## config.mk

```make
export PLATFORM = asap7
export DESIGN_NAME = spi_rom_arbiter_flat
export DESIGN_NICKNAME = d
export VERILOG_FILES = /design/src/rtl/spi_rom_arbiter_if.sv /design/src/rtl/spi_rom_arbiter.sv /design/src/flat_wrapper.sv
export SDC_FILE = /design/constraint.sdc
export NUM_CORES = 1
export LEC_CHECK = 0
export BUFFER_PORTS_ARGS = -buffer_cell BUFx2_ASAP7_75t_R
export CORE_MARGIN = 1
export CORE_UTILIZATION = 40
export CORNER = BC
export DETAILED_ROUTE_END_ITERATION = 10
export HOLD_SLACK_MARGIN = 10.0
export SLEW_MARGIN = 5
export SYNTH_ARGS = -nofsm -noshare
export SYNTH_HDL_FRONTEND = slang
export SYNTH_SLANG_ARGS = --single-unit
```

## constraint.sdc

```tcl
# times in ps, capacitances in fF
create_clock -name clk -period 300 [get_ports clk]
set_clock_uncertainty 10 [all_clocks]
set_input_delay 60 -clock clk [delete_from_list [all_inputs] [get_ports clk]]
set_output_delay 60 -clock clk [all_outputs]
set_load 5 [all_outputs]
```

## src/rtl/spi_rom_arbiter_if.sv

```systemverilog
// Requester-side bus of the SPI flash ROM arbiter: two read request ports plus
// the shared read-data return path. The arbiter takes the slave modport.
interface spi_rom_arbiter_if;
    logic        req0;
    logic        req1;
    logic [23:0] addr0;
    logic [23:0] addr1;
    logic [3:0]  len0;
    logic [3:0]  len1;
    logic        gnt0;
    logic        gnt1;
    logic        abort;
    logic        busy;
    logic [7:0]  rd_data;
    logic        rd_valid;
    logic        rd_id;
    logic        rd_last;

    modport slave (
        input  req0, req1, addr0, addr1, len0, len1, abort,
        output gnt0, gnt1, busy, rd_data, rd_valid, rd_id, rd_last
    );

    modport master (
        output req0, req1, addr0, addr1, len0, len1, abort,
        input  gnt0, gnt1, busy, rd_data, rd_valid, rd_id, rd_last
    );
endinterface

```

## src/rtl/spi_rom_arbiter.sv

```systemverilog
// Two-port arbiter running 03h READ transactions on an external SPI flash ROM.
// Define SPI_ARB_RR_EN for round-robin arbitration; default is fixed priority (port 0).
module spi_rom_arbiter #(
    parameter int unsigned CS_GAP = 2
) (
    input  logic               clk,
    input  logic               reset_n,
    spi_rom_arbiter_if.slave   bus,
    output logic               spi_cs,
    output logic               spi_sclk,
    output logic               spi_mosi,
    input  logic               spi_miso
);
    localparam int unsigned ADDR_W = 24;
    localparam int unsigned LEN_W  = 4;
    localparam int unsigned GAP_W  = 4;
    localparam int unsigned CNT_W  = 7;
    localparam int unsigned TX_W   = 32;
    localparam logic [7:0]        CMD_READ = 8'h03;
    localparam logic [GAP_W-1:0]  GAP_INIT = GAP_W'(CS_GAP - 1);

    typedef enum logic [2:0] {
        S_IDLE, S_CMD, S_ADDR, S_TURN, S_DATA, S_GAP
    } state_t;

    state_t             r_state;
    logic [TX_W-1:0]    r_tx;
    logic [CNT_W-1:0]   r_cnt;
    logic [7:0]         r_rx;
    logic [LEN_W-1:0]   r_len;
    logic               r_id;
    logic [GAP_W-1:0]   r_gap;
    logic               r_gnt0;
    logic               r_gnt1;
    logic               r_busy;
    logic [7:0]         r_rd_data;
    logic               r_rd_valid;
    logic               r_rd_id;
    logic               r_rd_last;
    logic               r_cs;
    logic               r_mosi;

    logic               w_any_req;
    logic               w_pick1;
    logic [ADDR_W-1:0]  w_addr;
    logic [LEN_W-1:0]   w_len;
    logic [7:0]         w_rx_next;
    logic               w_byte_done;
    logic               w_last_byte;
    logic               w_in_txn;

    assign w_any_req   = bus.req0 | bus.req1;
    assign w_addr      = w_pick1 ? bus.addr1 : bus.addr0;
    assign w_len       = w_pick1 ? bus.len1  : bus.len0;
    assign w_rx_next   = {r_rx[6:0], spi_miso};
    assign w_byte_done = (r_cnt[2:0] == 3'd7);
    assign w_last_byte = (r_cnt[CNT_W-1:3] == r_len);
    assign w_in_txn    = (r_state == S_CMD) || (r_state == S_ADDR) ||
                         (r_state == S_TURN) || (r_state == S_DATA);

`ifdef SPI_ARB_RR_EN
    logic r_last_id;
    // Contested grant goes to the port that did not win last time.
    assign w_pick1 = bus.req1 & (~bus.req0 | ~r_last_id);
`else
    assign w_pick1 = bus.req1 & ~bus.req0;
`endif

    always_ff @(posedge clk or negedge reset_n) begin
        if (!reset_n) begin
            r_state    <= S_IDLE;
            r_tx       <= '0;
            r_cnt      <= '0;
            r_rx       <= '0;
            r_len      <= '0;
            r_id       <= 1'b0;
            r_gap      <= '0;
            r_gnt0     <= 1'b0;
            r_gnt1     <= 1'b0;
            r_busy     <= 1'b0;
            r_rd_data  <= '0;
            r_rd_valid <= 1'b0;
            r_rd_id    <= 1'b0;
            r_rd_last  <= 1'b0;
            r_cs       <= 1'b0;
            r_mosi     <= 1'b0;
`ifdef SPI_ARB_RR_EN
            r_last_id  <= 1'b1;
`endif
        end else begin
            r_gnt0     <= 1'b0;
            r_gnt1     <= 1'b0;
            r_rd_valid <= 1'b0;
            r_rd_last  <= 1'b0;

            case (r_state)
                // IDLE always has r_gap == 0, so it shares the grant path with an expired GAP.
                S_IDLE, S_GAP: begin
                    if (r_gap != '0) begin
                        r_gap <= r_gap - GAP_W'(1);
                    end else if (w_any_req) begin
                        r_id    <= w_pick1;
                        r_gnt0  <= ~w_pick1;
                        r_gnt1  <= w_pick1;
                        r_len   <= w_len;
                        r_tx    <= {CMD_READ[6:0], w_addr, 1'b0};
                        r_mosi  <= CMD_READ[7];
                        r_cs    <= 1'b1;
                        r_busy  <= 1'b1;
                        r_cnt   <= '0;
                        r_state <= S_CMD;
`ifdef SPI_ARB_RR_EN
                        r_last_id <= w_pick1;
`endif
                    end else begin
                        r_busy  <= 1'b0;
                        r_state <= S_IDLE;
                    end
                end
                S_CMD: begin
                    r_mosi <= r_tx[TX_W-1];
                    r_tx   <= {r_tx[TX_W-2:0], 1'b0};
                    if (r_cnt == CNT_W'(7)) begin
                        r_cnt   <= '0;
                        r_state <= S_ADDR;
                    end else begin
                        r_cnt <= r_cnt + CNT_W'(1);
                    end
                end
                S_ADDR: begin
                    if (r_cnt == CNT_W'(23)) begin
                        r_mosi  <= 1'b0;
                        r_cnt   <= '0;
                        r_state <= S_TURN;
                    end else begin
                        r_mosi <= r_tx[TX_W-1];
                        r_tx   <= {r_tx[TX_W-2:0], 1'b0};
                        r_cnt  <= r_cnt + CNT_W'(1);
                    end
                end
                // The edge leaving TURN samples data bit 0; the ROM drove it during TURN.
                S_TURN, S_DATA: begin
                    r_rx    <= w_rx_next;
                    r_cnt   <= r_cnt + CNT_W'(1);
                    r_state <= S_DATA;
                    if (w_byte_done) begin
                        r_rd_data  <= w_rx_next;
                        r_rd_valid <= 1'b1;
                        r_rd_id    <= r_id;
                        r_rd_last  <= w_last_byte;
                        if (w_last_byte) begin
                            r_cs    <= 1'b0;
                            r_gap   <= GAP_INIT;
                            r_state <= S_GAP;
                        end
                    end
                end
                default: r_state <= S_IDLE;
            endcase

            // Abort wins over the case above; a byte completing on this edge still goes out.
            if (bus.abort && w_in_txn) begin
                r_cs      <= 1'b0;
                r_mosi    <= 1'b0;
                r_rd_last <= 1'b0;
                r_gap     <= GAP_INIT;
                r_state   <= S_GAP;
            end
        end
    end

    assign bus.gnt0     = r_gnt0;
    assign bus.gnt1     = r_gnt1;
    assign bus.busy     = r_busy;
    assign bus.rd_data  = r_rd_data;
    assign bus.rd_valid = r_rd_valid;
    assign bus.rd_id    = r_rd_id;
    assign bus.rd_last  = r_rd_last;
    assign spi_cs       = r_cs;
    assign spi_mosi     = r_mosi;
    assign spi_sclk     = ~clk;
endmodule

```

## src/flat_wrapper.sv

```systemverilog
// flat-port wrapper written by rule: the top's interface ports become plain ports
module spi_rom_arbiter_flat 
#(
    parameter int unsigned CS_GAP = 2
)
  (clk, reset_n, spi_cs, spi_sclk, spi_mosi, spi_miso, bus_req0, bus_req1, bus_addr0, bus_addr1, bus_len0, bus_len1, bus_abort, bus_gnt0, bus_gnt1, bus_busy, bus_rd_data, bus_rd_valid, bus_rd_id, bus_rd_last);
  spi_rom_arbiter_if bus_i ();
  input  logic clk;
  input  logic reset_n;
  output logic spi_cs;
  output logic spi_sclk;
  output logic spi_mosi;
  input  logic spi_miso;
  input wire logic [$bits(bus_i.req0)-1:0] bus_req0;
  input wire logic [$bits(bus_i.req1)-1:0] bus_req1;
  input wire logic [$bits(bus_i.addr0)-1:0] bus_addr0;
  input wire logic [$bits(bus_i.addr1)-1:0] bus_addr1;
  input wire logic [$bits(bus_i.len0)-1:0] bus_len0;
  input wire logic [$bits(bus_i.len1)-1:0] bus_len1;
  input wire logic [$bits(bus_i.abort)-1:0] bus_abort;
  output wire logic [$bits(bus_i.gnt0)-1:0] bus_gnt0;
  output wire logic [$bits(bus_i.gnt1)-1:0] bus_gnt1;
  output wire logic [$bits(bus_i.busy)-1:0] bus_busy;
  output wire logic [$bits(bus_i.rd_data)-1:0] bus_rd_data;
  output wire logic [$bits(bus_i.rd_valid)-1:0] bus_rd_valid;
  output wire logic [$bits(bus_i.rd_id)-1:0] bus_rd_id;
  output wire logic [$bits(bus_i.rd_last)-1:0] bus_rd_last;
  assign bus_i.req0 = bus_req0;
  assign bus_i.req1 = bus_req1;
  assign bus_i.addr0 = bus_addr0;
  assign bus_i.addr1 = bus_addr1;
  assign bus_i.len0 = bus_len0;
  assign bus_i.len1 = bus_len1;
  assign bus_i.abort = bus_abort;
  assign bus_gnt0 = bus_i.gnt0;
  assign bus_gnt1 = bus_i.gnt1;
  assign bus_busy = bus_i.busy;
  assign bus_rd_data = bus_i.rd_data;
  assign bus_rd_valid = bus_i.rd_valid;
  assign bus_rd_id = bus_i.rd_id;
  assign bus_rd_last = bus_i.rd_last;
  spi_rom_arbiter #(.CS_GAP(CS_GAP)) u_core (.clk(clk), .reset_n(reset_n), .bus(bus_i), .spi_cs(spi_cs), .spi_sclk(spi_sclk), .spi_mosi(spi_mosi), .spi_miso(spi_miso));
endmodule
```

## asap7_excerpts/config.mk

```make
# Some lines of asap7/config.mk
# A value set with ?= is a default, which the design's own settings replace.
export DONT_USE_CELLS          = *x1p*_ASAP7* *xp*_ASAP7*
export DONT_USE_CELLS          += SDF* ICG*
export PLACE_DENSITY ?= 0.60
export MIN_ROUTING_LAYER       ?= M2
export MIN_CLK_ROUTING_LAYER   ?= M4
export MAX_ROUTING_LAYER       ?= M7
```

## asap7_excerpts/tech.lef

```lef
# Some lines of asap7/lef/asap7_tech_1x_201209.lef
LAYER M1
  TYPE ROUTING ;
  DIRECTION VERTICAL ;
  PITCH 0.036 ;
  WIDTH 0.018 ;
END M1
LAYER M2
  TYPE ROUTING ;
  DIRECTION HORIZONTAL ;
  WIDTH 0.018 ;
  PITCH 0.045 0.036 ;
END M2
LAYER M3
  TYPE ROUTING ;
  DIRECTION VERTICAL ;
  PITCH 0.036 ;
  WIDTH 0.018 ;
END M3
LAYER M4
  TYPE ROUTING ;
  DIRECTION HORIZONTAL ;
  PITCH 0.048 ;
  WIDTH 0.024 ;
END M4
LAYER M5
  TYPE ROUTING ;
  DIRECTION VERTICAL ;
  PITCH 0.048 ;
  WIDTH 0.024 ;
END M5
LAYER M6
  TYPE ROUTING ;
  DIRECTION HORIZONTAL ;
  PITCH 0.064 ;
  WIDTH 0.032 ;
END M6
LAYER M7
  TYPE ROUTING ;
  DIRECTION VERTICAL ;
  PITCH 0.064 ;
  WIDTH 0.032 ;
  TYPE ROUTING ;
  DIRECTION VERTICAL ;
END M7
# Some lines of asap7/lef/asap7sc7p5t_28_R_1x_220121a.lef
SITE asap7sc7p5t
  CLASS CORE ;
  SIZE 0.054 BY 0.270 ;
END asap7sc7p5t
```

## asap7_excerpts/setRC.tcl

```tcl
# Some lines of asap7/setRC.tcl
# kohm/um and fF/um, for estimates until the routed wires are extracted.
set_layer_rc -layer M2 -resistance 4.62311E-02 -capacitance 1.84542E-01
set_layer_rc -layer M3 -resistance 3.63251E-02 -capacitance 1.53955E-01
set_layer_rc -layer M4 -resistance 2.03083E-02 -capacitance 1.89434E-01
set_layer_rc -layer M5 -resistance 1.93005E-02 -capacitance 1.71593E-01
set_layer_rc -layer M6 -resistance 1.18619E-02 -capacitance 1.76146E-01
set_layer_rc -layer M7 -resistance 1.25311E-02 -capacitance 1.47030E-01
set_wire_rc -signal -resistance 3.23151E-02 -capacitance 1.73323E-01
set_wire_rc -clock -resistance 5.13971E-02 -capacitance 1.44549E-01
```

## asap7_excerpts/cells.lib

```liberty
/* Excerpt of the cell library that the flow read, with its values unchanged. Cells: for some kinds
   of gate, the type with the most instances after synthesis of the first run. All files have the
   units and conditions of the first. Everything else is left out. */
/* asap7/lib/NLDM/asap7sc7p5t_AO_RVT_FF_nldm_211120.lib.gz */
library (asap7sc7p5t_AO_RVT_FF_nldm_211120) {
  delay_model : table_lookup;
  capacitive_load_unit (1,ff);
  leakage_power_unit : "1pW";
  time_unit : "1ps";
  voltage_unit : "1V";
  nom_temperature : 0;
  nom_voltage : 0.77;
  operating_conditions (PVT_0P77V_0C) {
    process : 1;
    temperature : 0;
    voltage : 0.77;
  }
  cell (AO21x1_ASAP7_75t_R) {
    area : 0.08748;
    leakage_power () {
      value : 82.0151;
    }
    pin (Y) {
      direction : output;
      function : "(A1 * A2) + (B)";
      max_capacitance : 46.08;
    }
    pin (A1) {
      direction : input;
      capacitance : 0.620008;
    }
    pin (A2) {
      direction : input;
      capacitance : 0.634173;
    }
    pin (B) {
      direction : input;
      capacitance : 0.634463;
    }
  }
}
/* asap7/lib/NLDM/asap7sc7p5t_INVBUF_RVT_FF_nldm_220122.lib.gz */
library (asap7sc7p5t_INVBUF_RVT_FF_nldm_211120) {
  cell (INVx1_ASAP7_75t_R) {
    area : 0.04374;
    leakage_power () {
      value : 32.6162;
    }
    pin (Y) {
      direction : output;
      function : "!A";
      max_capacitance : 46.08;
    }
    pin (A) {
      direction : input;
      capacitance : 0.683716;
    }
  }
}
/* asap7/lib/NLDM/asap7sc7p5t_OA_RVT_FF_nldm_211120.lib.gz */
library (asap7sc7p5t_OA_RVT_FF_nldm_211120) {
  cell (OA21x2_ASAP7_75t_R) {
    area : 0.10206;
    leakage_power () {
      value : 118.393;
    }
    pin (Y) {
      direction : output;
      function : "(A1 * B) + (A2 * B)";
      max_capacitance : 92.16;
    }
    pin (A1) {
      direction : input;
      capacitance : 0.618357;
    }
    pin (A2) {
      direction : input;
      capacitance : 0.64849;
    }
    pin (B) {
      direction : input;
      capacitance : 0.636321;
    }
  }
}
/* asap7/lib/NLDM/asap7sc7p5t_SIMPLE_RVT_FF_nldm_211120.lib.gz */
library (asap7sc7p5t_SIMPLE_RVT_FF_nldm_250407) {
  cell (AND3x1_ASAP7_75t_R) {
    area : 0.08748;
    cell_leakage_power : 64.4823;
    leakage_power () {
      value : 64.4823;
    }
    pin (Y) {
      direction : output;
      function : "(A * B * C)";
      max_capacitance : 46.08;
    }
    pin (A) {
      direction : input;
      capacitance : 0.653322;
    }
    pin (B) {
      direction : input;
      capacitance : 0.612447;
    }
    pin (C) {
      direction : input;
      capacitance : 0.645417;
    }
  }
}
/* asap7/lib/NLDM/asap7sc7p5t_SEQ_RVT_FF_nldm_220123.lib */
library (asap7sc7p5t_SEQ_RVT_FF_nldm_220123) {
  cell (DFFASRHQNx1_ASAP7_75t_R) {
    area : 0.37908;
    leakage_power () {
      value : 190.671;
    }
    pin (QN) {
      direction : output;
      function : "IQN";
      max_capacitance : 46.08;
    }
    pin (CLK) {
      direction : input;
      capacitance : 0.503152;
    }
    pin (D) {
      direction : input;
      capacitance : 0.623429;
    }
    pin (RESETN) {
      direction : input;
      capacitance : 0.802909;
    }
    pin (SETN) {
      direction : input;
      capacitance : 1.16446;
    }
    ff (IQN,IQNN) {
      clear : "!SETN";
      clocked_on : "CLK";
      next_state : "!D";
      preset : "!RESETN";
    }
  }
}
```

## Yosys cells after proc, flatten, opt, wreduce, memory -nomap -nowiden

Index checks and enable logic that the tools add are counted.

- Bits in read-only memories: 0
- Memories: 0
- Bits in writable memories: 0
- Input port bits: 62
- Register bits: 74
- Latch bits: 0
- Word-level logic and storage cells: 111
- Output and inout port bits: 17

- Bitwise logic cells: 6
- Order comparisons: 0
- Div/mod/pow operators: 0
- Multipliers: 0
- Reduce and logical (&&, ||, !) cells: 21
- Shift operators: 0
- $add $sub $neg: 2
- Mux-type cells: 47
- Equal/unequal tests: 19

Operator list:

| cell | count |
|---|---|
| $mux W32 | 3 |
| $pmux W32 S3 | 1 |
| $mux W7 | 4 |
| $pmux W7 S4 | 1 |
| $mux W24 | 1 |
| $mux W1 | 23 |
| $mux W4 | 5 |
| $mux W3 | 5 |
| $ne A3 B1 Y1 const B | 4 |
| $pmux W3 S4 | 1 |
| $reduce_and A3 Y1 | 4 |
| $reduce_bool A4 Y1 | 3 |
| $eq A3 B3 Y1 const B | 3 |
| $ne A3 B3 Y1 const B | 3 |
| $pmux W4 S2 | 1 |
| $reduce_and A4 Y1 | 2 |
| $add A7 B1 Y7 const B | 1 |
| $eq A7 B3 Y1 const B | 1 |
| $eq A7 B5 Y1 const B | 1 |
| $eq A3 B2 Y1 const B | 2 |
| $reduce_bool A3 Y1 | 2 |
| $reduce_and A5 Y1 | 1 |
| $eq A4 B4 Y1 | 1 |
| $ne A2 B2 Y1 const B | 2 |
| 13 further kinds | 20 |

## Longest topological paths before layout

Gate-level depths: netlist of the first run.

- Word-level depth: 7
- Gate-level depth with buffers: 8
- Gate-level depth less buffers: 5

## Cells and area after synthesis of the first run, for the excerpt's cell types

Cells by type:

| cell type | count | total area (um^2) |
|---|---|---|
| AO21x1 | 80 | 6.998 |
| DFFASRHQNx1 | 73 | 27.673 |
| AND3x1 | 57 | 4.986 |
| INVx1 | 56 | 2.449 |
| OA21x2 | 31 | 3.164 |
| types not in the excerpt (27) | 173 | 18.356 |
| total | 470 | 63.627 |

==> results of run 1 <==
-- flip-flops by register name (all words and copies together), names as in the netlist --
name,cells
u_core.r_tx,31
u_core.bus.gnt1,1
u_core.bus.rd_data,8
u_core.bus.rd_last,1
u_core.r_id,1
u_core.bus.gnt0,1
u_core.bus.rd_id,1
u_core.spi_cs,1
u_core.bus.busy,1
u_core.spi_mosi,1
u_core.r_len,4
u_core.bus.rd_valid,1
u_core.r_cnt,7
u_core.r_rx,7
u_core.r_state,3
u_core.r_gap,4
-- layout make-up --
type	instances	share of cell area
Multi-Input combinational cell	306	0.401
Sequential cell	73	0.363
Timing Repair Buffer	94	0.0931
Tie cell	73	0.0418
Tap cell	92	0.0352
Inverter	56	0.0323
Clock buffer	11	0.0231
Clock inverter	6	0.0107
-- synth_stat cells, drive strengths merged (3+ instances only) --
cell type / number
AO21: 80
DFFASRHQN: 73
AND3: 57
INV: 57
BUF: 33
OA21: 31
AOI21: 20
AND2: 19
NAND2: 19
OA211: 13
OAI21: 10
OAI22: 9
XNOR2: 9
NOR2: 8
OR2: 7
AND4: 5
OR3: 4
OR4: 4
OR5: 3
-- layer usage --
layer  global-route usage  vias up  wire (um)
M7                      0        -          0
M6                      0        0          0
M5                 0.0127        0         34
M4                 0.0221       38        118
M3                  0.155      266        602
M2                  0.187     2589        522
M1                      -     1822          -
-- metrics by stage --
step | util | worst slack (ps) | std cells
final | 0.488 | 9.35 | 711
after global routing | 0.488 | 0.126 | 711
after CTS | 0.488 | 13.8 | 710
after detailed placement | 0.471 | 39.1 | 692
after global placement | 0.471 | 43.1 | 692
after floorplan | - | 65.2 | 542
-- cell families after synthesis --
| logic type | Yosys count | share of synthesized area |
|---|---|---|
| DFF | 73 | 0.435 |
| other | 1 | 0.000687 |
| AOI/OAI and AO/OA | 167 | 0.269 |
| xor gates and xnor gates | 10 | 0.0252 |
| and+or+nand+nor | 128 | 0.185 |
| buffers and inverters | 90 | 0.0834 |
| adders and majority gates | 1 | 0.00206 |
-- power by group through the flow --
stage / Sequential, mW / Combinational, mW / Clock (mW)
6_report: 0.726 / 1.44 / 0.343
2_1_floorplan: 0.703 / 1.35 / 0.0108
4_1_cts: 0.727 / 1.45 / 0.348
3_5_place_dp: 0.740 / 1.44 / 0.0166
3_3_place_gp: 0.737 / 1.43 / 0.0166
5_1_grt: 0.737 / 1.51 / 0.358
-- worst min-delay path by stage --
stage | end | slack (ps)
finish | u_core.bus.rd_data[6] | 13
global route | u_core.bus.rd_data[6] | 13
CTS | u_core.r_id | 11
detailed placement | u_core.r_tx[31] | 29
global placement | u_core.r_tx[27] | 28
floorplan | u_core.r_tx[31] | 27
-- tightest hold or removal path, cell delays in order, from the launching register on --
cell	delay, ps
DFFASRHQNx1_ASAP7_75t_R	45
BUFx2_ASAP7_75t_R	17
AOI21x1_ASAP7_75t_R	7
-- timing repair --
item | in CTS | in global routing
setup endpoints to repair | 1 | 0
hold buffers | 3 | 1
endpoints found under the hold margin | 30 | 1
setup buffers | 0 | 0
==> impl_summary.txt, run 1 <==
----------------------------------------------------
[Global route]
  Gr ovfl total ... 0
  Global-route usage over all layers ... 0.0773
  Wire length of the first global-routing pass ... approximately 2100 um
  Maximum number of pins on one net before global-route repair ... 47
  Number of global-route vias before repair ... 4420

[Job]
  Total of max-cap violations ... 0

[Power and ir drop]
  Clock power share ... 0.137
  Sequential share of power ... 0.289
  Worst vdd ir ... 7.20 mV
  Part of the power in combinational logic ... 0.575
  Overall Power ... roughly 2.5 mW
  Power Internal ... 1.49 mW
  Switching component of the power ... 1.03 mW
  P per Cell Area ... 32900 nW/um2
  Net switching fraction of the power ... 0.408
  P_leak ... 37.1 nW

[CTS]
  TritonCTS Buffers ... 9
  CTS-repair resized insts ... 0
  Maximum level of the CTS H-tree ... 3
  Worst-Skew Late Latency ... 62 ps
  Clock tree from TritonCTS ... built
  Max clock buf depth ... 2
  Clock root buffer ... BUFx4_ASAP7_75t_R
  Clock transition at path regs ... 29 ps

[Floorplanning]
  I/O Pins ... 79
  Core Rows ... 46
  Starting density of the core ... 0.407
  Area of the core ... roughly 160 um2
  Width of the chip ... 14.6 um
  DIE AREA ... 214 um2
  Vert. Die Dim ... ~15 um

[Worst hold path]
  Hold WC Path Type ... register to register
  Min-Delay Path Depth ... 2
  Hold Crit Start ... u_core.r_rx[5]

[Final layout]
  Layout Cell Area excl Fill ... about 76 um2
  Combined area of the multi-input logic cells ... 30.6 um2
  Most common cell after layout, fill and taps aside ... BUFx2_ASAP7_75t_R
  Sequential cell area ... ~28 um2
  Synth-to-layout area growth ... 19.9%
  Antenna diodes ... 0
  Layout filler cell count ... 854
  Proportion of layout cells with a drive suffix above 1 ... 0.315
  Commonest non-fill, non-tap cells in the layout ... 82 x BUFx2_ASAP7_75t_R, 80 x AO21x1_ASAP7_75t_R, 73 x DFFASRHQNx1_ASAP7_75t_R, 73 x TIEHIx1_ASAP7_75t_R, 57 x AND3x1_ASAP7_75t_R
  Final-stage net count ... around 680

[Timing]
  Number of hold-slack violations in the final timing report ... 0
  RSZ-0062 raised after global routing ... false
  Setup TNS after final layout ... 0 ps
  Hold WS ... between 10 and 15 ps
  Crit share post-route ... 0.969
  Slew Viols, Final ... 0
  Number of failing setup endpoints in the final timing report ... 0
  Max transition margin ... 0.682
  Slew @ Worst Pin ... 102 ps
  Achievable clock frequency ... 3440 MHz
  Crit path time final ... 291 ps

[Routing]
  Count of vias placed by the detailed router ... 4715
  Total wirelength of the detailed-routed design ... 1280 um
  Number of remaining DRC errors ... 0
  Post-DR wirelength/cell ... 1.80 um
  Number of iterations in the first detailed-routing pass ... 4
  Drt first-iter violations ... 85
  Vias per std cell ... 6.63
  Number of antenna-violating nets in the routed design ... 0

[Worst setup path]
  Kind of capture point of the worst setup path ... register
  Capturing point of the worst reg2reg path ... u_core.r_tx[7]
  Worst Reg2Reg Path Length in Cells ... 5
  Kind of start point of the critical path ... register
  Cell family with the largest share of critical-path delay ... compound AO/OA/AOI/OAI gates
  Startpoint of the most critical register-to-register path ... u_core.r_gap[0]
  CP Depth ... 5
  Reg2reg setup slack ... 9 ps
  CP max-delay cell ... DFFASRHQNx1_ASAP7_75t_R
  Timing startpoint of the critical path ... u_core.r_gap[0]
  Number of buffer and inverter instances along the worst setup path ... 0
  End point of the critical path ... u_core.r_tx[7]
  Signal arrival time at the worst endpoint ... 299 ps
  Maximum fanout count along the critical path ... 24
  Cell-by-cell listing of the critical path ... AND4x1 -> AO21x1 -> OA211x2 -> NAND2x2 -> OA21x2
  Required time of the worst setup path ... around 310 ps
  Setup CP Type ... register to register
  Critical path's largest stage delay ... around 59 ps

[Logic synthesis]
  Dominant cells by area after synthesis ... DFFASRHQNx1_ASAP7_75t_R 43%, AO21x1_ASAP7_75t_R 11%, AND3x1_ASAP7_75t_R 7.8%, OA21x2_ASAP7_75t_R 5.0%, INVx1_ASAP7_75t_R 3.8%
  Synthesized cell area ... 63.6 um2
  Sequential cell area fraction in the yosys report ... 0.435
  Gate count after technology mapping ... 470
  Top_reg_cell synth ... DFFASRHQNx1_ASAP7_75t_R
  Avg Inst Size Synth ... between 0.1 and 0.15 um2
  Total number of yosys warnings ... 1
  Post-synthesis sequential element count ... 73
  Distinct cells, synth ... 32
  Async set or reset register ratio after synthesis ... 1.00
  Dominant cell type by area after synthesis ... DFFASRHQNx1_ASAP7_75t_R
  Area share of the largest cell type after synthesis ... 0.435

[Placement]
  Instance area after placement ... around 74 um2
  Post-detail-place hpwl ... around 930 um
  Final estimated routing congestion in global placement ... 0.528
  Port bufs ... a little under 80

[Outcome]
  Result of the run ... finished, final reports clean

----------------------------------------------------
Note: power is estimated with default switching activity, not from simulation.
==> inputs of run 2 (changes only) <==
--- a/config.mk
+++ b/config.mk
@@ -5,11 +5,11 @@
 export SDC_FILE = /design/constraint.sdc
 export NUM_CORES = 1
 export LEC_CHECK = 0
-export BUFFER_PORTS_ARGS = -buffer_cell BUFx2_ASAP7_75t_R
 export CORE_MARGIN = 1
 export CORE_UTILIZATION = 40
 export CORNER = BC
 export DETAILED_ROUTE_END_ITERATION = 10
+export DONT_BUFFER_PORTS = 1
 export HOLD_SLACK_MARGIN = 10.0
 export SLEW_MARGIN = 5
 export SYNTH_ARGS = -nofsm -noshare
==> run 2 against run 1 <==
The flow now finishes with violations (slew limit). Routed wire length down 2.3%. Non-clock buffer count down 81. Die area unchanged. Via count down 6.5%. Global-route usage down 0.48 points. Register-to-register slack better by 31 ps. Critical path depth down 2. First-iteration DRC count up 21%. Final cell count down 11%. Power down 4.8%. Critical path type is now clock port to primary output. Critical endpoint is now spi_sclk. Largest cell class unchanged.
==> impl_summary.txt, run 2 (synthesized netlist as in run 1, its figures left out) <==
----------------------------------------------------
[Floorplanning]
  Area of the core ... 156 um2
  I/O Pins ... 79
  Starting density of the core ... 0.407
  Core Rows ... 46
  Width of the chip ... 14.6 um
  Vert. Die Dim ... about 15 um
  DIE AREA ... approximately 210 um2

[Global route]
  Global-route track usage on M4 ... 0.0290
  Wire length of the first global-routing pass ... 1980 um
  Maximum number of pins on one net before global-route repair ... 74
  Global-route usage over all layers ... 0.0725
  Number of global-route vias before repair ... 4099
  Gr ovfl total ... 0
  M3 Track Usage GR ... 0.136
  M2 Usage GRT ... 0.163
  GR peak layer ... M2

[Final layout]
  Layout Cell Area excl Fill ... 69.7 um2
  Most common cell after layout, fill and taps aside ... AO21x1_ASAP7_75t_R
  Final-stage net count ... ~600
  Proportion of layout cells with a drive suffix above 1 ... 0.212
  Synth-to-layout area growth ... 9.51%
  Commonest non-fill, non-tap cells in the layout ... 80 x AO21x1_ASAP7_75t_R, 73 x DFFASRHQNx1_ASAP7_75t_R, 73 x TIEHIx1_ASAP7_75t_R, 57 x AND3x1_ASAP7_75t_R, 56 x INVx1_ASAP7_75t_R
  Register ranked first by flip-flop count ... u_core.r_tx
  Antenna diodes ... 0
  Max reg flops ... 31

[Routing]
  Number of antenna-violating nets in the routed design ... 0
  Drt first-iter violations ... 103
  Post-DR wirelength/cell ... 1.98 um
  Count of vias placed by the detailed router ... ~4400
  Number of remaining DRC errors ... 0
  Number of iterations in the first detailed-routing pass ... 3
  Total wirelength of the detailed-routed design ... roughly 1200 um
  Vias per std cell ... 7.00

[Worst setup path]
  Required time of the worst setup path ... about 230 ps
  CP max-delay cell ... BUFx4_ASAP7_75t_R
  Setup CP Type ... clock port to primary output
  Maximum fanout count along the critical path ... 12
  Cell-by-cell listing of the critical path ... BUFx4 -> BUFx4 -> INVx1
  Signal arrival time at the worst endpoint ... 220 ps
  Kind of capture point of the worst setup path ... primary output
  Critical path's largest stage delay ... 26 ps
  Kind of start point of the critical path ... clock port
  Most common cell on crit path ... BUFx4_ASAP7_75t_R

[Timing]
  Slew @ Worst Pin ... around 330 ps
  Setup TNS after final layout ... 0 ps
  RSZ-0062 raised after global routing ... false
  Number of failing setup endpoints in the final timing report ... 0
  Slew Viols, Final ... 28
  Number of hold-slack violations in the final timing report ... 0
  Max transition margin ... -0.0452

[CTS]
  Post-CTS setup-driven buffer insertion count ... 0
  Clock root buffer ... BUFx4_ASAP7_75t_R
  TritonCTS Buffers ... 9
  Max clock buf depth ... 2
  Hold buffer count at CTS ... 4
  CTS-repair resized insts ... 0
  Clock transition at path regs ... between 15 and 20 ps
  Worst-Skew Late Latency ... between 40 and 50 ps
  Clock tree from TritonCTS ... built
  Maximum level of the CTS H-tree ... 3

[Placement]
  Post-detail-place hpwl ... 871 um
  Final estimated routing congestion in global placement ... roughly 0.53
  Instance area after placement ... 67.6 um2
  Port bufs ... 0

[Power and ir drop]
  Sequential share of power ... 0.305
  P_leak ... 32.8 nW
  P per Cell Area ... 34300 nW/um2
  Power Internal ... 1.41 mW
  Switching component of the power ... 984 uW
  Worst vdd ir ... 5.55 mV
  Clock power share ... 0.117
  Part of the power in combinational logic ... 0.578
  Net switching fraction of the power ... 0.411

[Job]
  Total of max-cap violations ... 0

[Outcome]
  Failing checks ... slew limit
  Result of the run ... finished, violations left

[Worst hold path]
  Hold WC Path Type ... primary input to register

----------------------------------------------------
-- run 2: power by group through the flow --
stage / clock [mW] / combinational, mW / sequential, mW
after global placement: 0.0108 / 1.36 / 0.737
after global routing: 0.294 / 1.44 / 0.741
after detailed placement: 0.0108 / 1.37 / 0.739
after CTS: 0.283 / 1.39 / 0.731
final: 0.279 / 1.38 / 0.730
after floorplan: 0.0108 / 1.35 / 0.703
-- run 2: worst paths after layout --
check	startpoint	endpoint	slack, ps	cells past startpoint
worst min-delay path	spi_miso	u_core.r_rx[0]	14	2
worst min register to register	u_core.r_tx[31]	u_core.r_tx[31]	29	1
worst max register to register	u_core.r_cnt[0]	u_core.r_tx[28]	40	6
min in group asynchronous	reset_n	u_core.r_cnt[5]	25	1
worst max-delay path	clk	spi_sclk	10	3
max in group asynchronous	reset_n	u_core.r_cnt[2]	159	1
-- run 2: area by class of cell --
type / count / area (um2)
Clock inverter: 3 / 0.248
Tap cell: 92 / 2.68
Inverter: 57 / 2.51
Clock buffer: 13 / 1.57
Tie cell: 73 / 3.19
Timing Repair Buffer: 13 / 1.20
Fill cell: 800 / 86.6
Multi-Input combinational cell: 306 / 30.6
Sequential cell: 73 / 27.7
-- run 2: metal layers --
layer,routed length (um),up-vias
M1,-,1660
M2,492,2445
M3,587,259
M4,119,45
M5,47,0
M6,0,0
M7,0,-
-- run 2: through the flow --
stage | hold slack [ps] | setup WS (ps) | cells | utilization | power (mW)
finish | 14.2 | 9.96 | 630 | 0.446 | 2.39
global placement | 28.1 | 49.0 | 610 | 0.432 | 2.11
global route | 11.1 | 5.73 | 630 | 0.446 | 2.48
CTS | 12.7 | 8.24 | 630 | 0.446 | 2.40
detailed placement | 28.6 | 45.4 | 610 | 0.432 | 2.12
floorplan | 26.9 | 65.2 | 542 | - | 2.06
-- run 2: critical path, delay by kind of cell --
| kind | cells | cell delay (ps) |
|---|---|---|
| buf+inv | 3 | 67 |
==> inputs of run 3 (changes only) <==
==> constraint.sdc (replaced) <==
# times in ps, capacitances in fF
create_clock -name clk -period 325 [get_ports clk]
set_clock_uncertainty 10 [all_clocks]
set_input_delay 65 -clock clk [delete_from_list [all_inputs] [get_ports clk]]
set_output_delay 65 -clock clk [all_outputs]
set_load 5 [all_outputs]
==> run 3 against run 2 <==
Critical endpoint unchanged. The run now ends clean. Sequential share of layout area is 0.083 points lower. Flip-flop and latch count stayed put. Power is 6.3% lower. First-iteration DRC count is 21% higher. Highest routed layer unchanged.
==> impl_summary.txt, run 3 (synthesized netlist as in run 1, its figures left out) <==
----------------------------------------------------
[Timing]
  RSZ-0062 raised after global routing ... false
  Hold WS ... between 10 and 15 ps
  Number of hold-slack violations in the final timing report ... 0
  Setup TNS after final layout ... 0 ps
  Max transition margin ... 0.198
  Setup WS post-layout ... 16.7 ps
  Slew @ Worst Pin ... 257 ps
  Slew Viols, Final ... 0
  Number of failing setup endpoints in the final timing report ... 0

[Power and ir drop]
  P per Cell Area ... roughly 32000 nW/um2
  Switching component of the power ... around 900 uW
  Net switching fraction of the power ... 0.405
  Clock power share ... 0.134
  Power Internal ... around 1.3 mW
  Sequential share of power ... 0.301
  P_leak ... 33.0 nW
  Worst vdd ir ... 5.52 mV
  Part of the power in combinational logic ... 0.565

[Floorplanning]
  Vert. Die Dim ... 14.6 um
  I/O Pins ... 79
  Core Rows ... 46
  Starting density of the core ... 0.407
  Width of the chip ... 14.6 um
  Area of the core ... ~160 um2
  DIE AREA ... about 210 um2

[Routing]
  Number of remaining DRC errors ... 0
  Total wirelength of the detailed-routed design ... between 1000 and 1500 um
  Post-DR wirelength/cell ... 1.96 um
  Routed M3 length ... 581 um
  M4 WL post-DR ... 110 um
  Vias per std cell ... 6.93
  M2 wire length ... about 500 um
  Count of vias placed by the detailed router ... 4352
  Drt first-iter violations ... 125
  Highest routing layer actually used ... M5
  Number of antenna-violating nets in the routed design ... 0
  Number of iterations in the first detailed-routing pass ... 4

[Placement]
  Worst slack at placement ... 66.2 ps
  Post-detail-place hpwl ... 858 um
  Port bufs ... 0
  Final estimated routing congestion in global placement ... roughly 0.54

[Worst setup path]
  Required time of the worst setup path ... 250 ps
  Maximum fanout count along the critical path ... 12
  Kind of start point of the critical path ... clock port
  Setup CP Type ... clock port to primary output
  Kind of capture point of the worst setup path ... primary output
  Signal arrival time at the worst endpoint ... around 230 ps
  Reg2reg setup slack ... ~63 ps

[CTS]
  Worst-Skew Late Latency ... ~48 ps
  Clock transition at path regs ... around 18 ps
  TritonCTS Buffers ... 9
  Post-CTS setup-driven buffer insertion count ... 0
  Clock root buffer ... BUFx4_ASAP7_75t_R
  Hold buffer count at CTS ... 4
  Clock tree from TritonCTS ... built
  Maximum level of the CTS H-tree ... 3
  CTS-repair resized insts ... 0
  Max clock buf depth ... 2

[Final layout]
  Max reg flops ... 31
  Commonest non-fill, non-tap cells in the layout ... 80 x AO21x1_ASAP7_75t_R, 73 x DFFASRHQNx1_ASAP7_75t_R, 73 x TIEHIx1_ASAP7_75t_R, 57 x AND3x1_ASAP7_75t_R, 56 x INVx1_ASAP7_75t_R
  Proportion of layout cells with a drive suffix above 1 ... 0.209
  Synth-to-layout area growth ... 9.74%
  Final-stage net count ... 593
  Most common cell after layout, fill and taps aside ... AO21x1_ASAP7_75t_R
  Register ranked first by flip-flop count ... u_core.r_tx
  Antenna diodes ... 0
  Layout filler cell count ... 814

[Global route]
  Wire length of the first global-routing pass ... 2010 um
  Number of global-route vias before repair ... 4125
  Global-route usage over all layers ... 0.0734
  Gr ovfl total ... 0
  Maximum number of pins on one net before global-route repair ... 74

[Outcome]
  Result of the run ... finished, final reports clean

[Worst hold path]
  Hold WC Path Type ... primary input to register

[Job]
  Total of max-cap violations ... 0

----------------------------------------------------
==> run 3: cell types whose count changed in the layout (fill, tap and decap cells not counted) <==
| cell | previous run | this run |
|---|---|---|
| BUFx12_ASAP7_75t_R | 1 | 0 |
| BUFx24_ASAP7_75t_R | 0 | 2 |
| BUFx3_ASAP7_75t_R | 7 | 6 |
| BUFx4f_ASAP7_75t_R | 0 | 1 |
| BUFx6f_ASAP7_75t_R | 2 | 1 |
| BUFx8_ASAP7_75t_R | 2 | 0 |
| INVx3_ASAP7_75t_R | 1 | 3 |
| INVx4_ASAP7_75t_R | 2 | 0 |
==> run 3: power by group through the flow <==
stage | sequential, mW | clock [mW] | combinational [mW]
after floorplan | 0.649 | 0.0100 | 1.25
after global placement | 0.683 | 0.0100 | 1.24
after detailed placement | 0.684 | 0.0100 | 1.25
after CTS | 0.677 | 0.306 | 1.27
after global routing | 0.685 | 0.317 | 1.32
final | 0.675 | 0.301 | 1.27
==> run 3: final timing paths <==
path | from | end | cells past startpoint
max | clk | spi_sclk | 3
min | bus_abort | u_core.spi_mosi | 2
max reg2reg | u_core.r_state[0] | u_core.r_tx[18] | 6
min reg2reg | u_core.r_tx[26] | u_core.r_tx[27] | 1
max in group asynchronous | reset_n | u_core.r_tx[15] | 1
min in group asynchronous | reset_n | u_core.r_len[2] | 1
==> run 3: critical path, stage by stage <==
cell	delay, ps
BUFx4_ASAP7_75t_R	21
BUFx4_ASAP7_75t_R	27
INVx1_ASAP7_75t_R	21
==> run 3: area by class of cell <==
type	instances	area, um2	share of cell area
Tie cell	73	3.19	0.0457
Tap cell	92	2.68	0.0384
Multi-Input combinational cell	306	30.6	0.438
Clock inverter	3	0.219	0.00313
Inverter	57	2.51	0.0359
Sequential cell	73	27.7	0.396
Clock buffer	13	1.98	0.0284
Timing Repair Buffer	11	0.962	0.0138
==> run 3: stage by stage <==
step / instance area, um2 / total power [mW] / cells / util
6_report: 69.8 / 2.24 / 628 / 0.447
5_1_grt: 69.8 / 2.32 / 628 / 0.447
4_1_cts: 69.8 / 2.25 / 628 / 0.447
3_5_place_dp: 67.3 / 1.95 / 608 / 0.431
3_3_place_gp: 67.3 / 1.94 / 608 / 0.431
2_1_floorplan: 66.8 / 1.91 / 542 / -
==> run 3: layer usage <==
| layer | vias up | track usage |
|---|---|---|
| M6 | 0 | 0 |
| M4 | 43 | 0.0295 |
| M3 | 232 | 0.137 |
| M2 | 2421 | 0.166 |
| M7 | - | 0 |
| M5 | 0 | 0.0281 |
| M1 | 1656 | - |
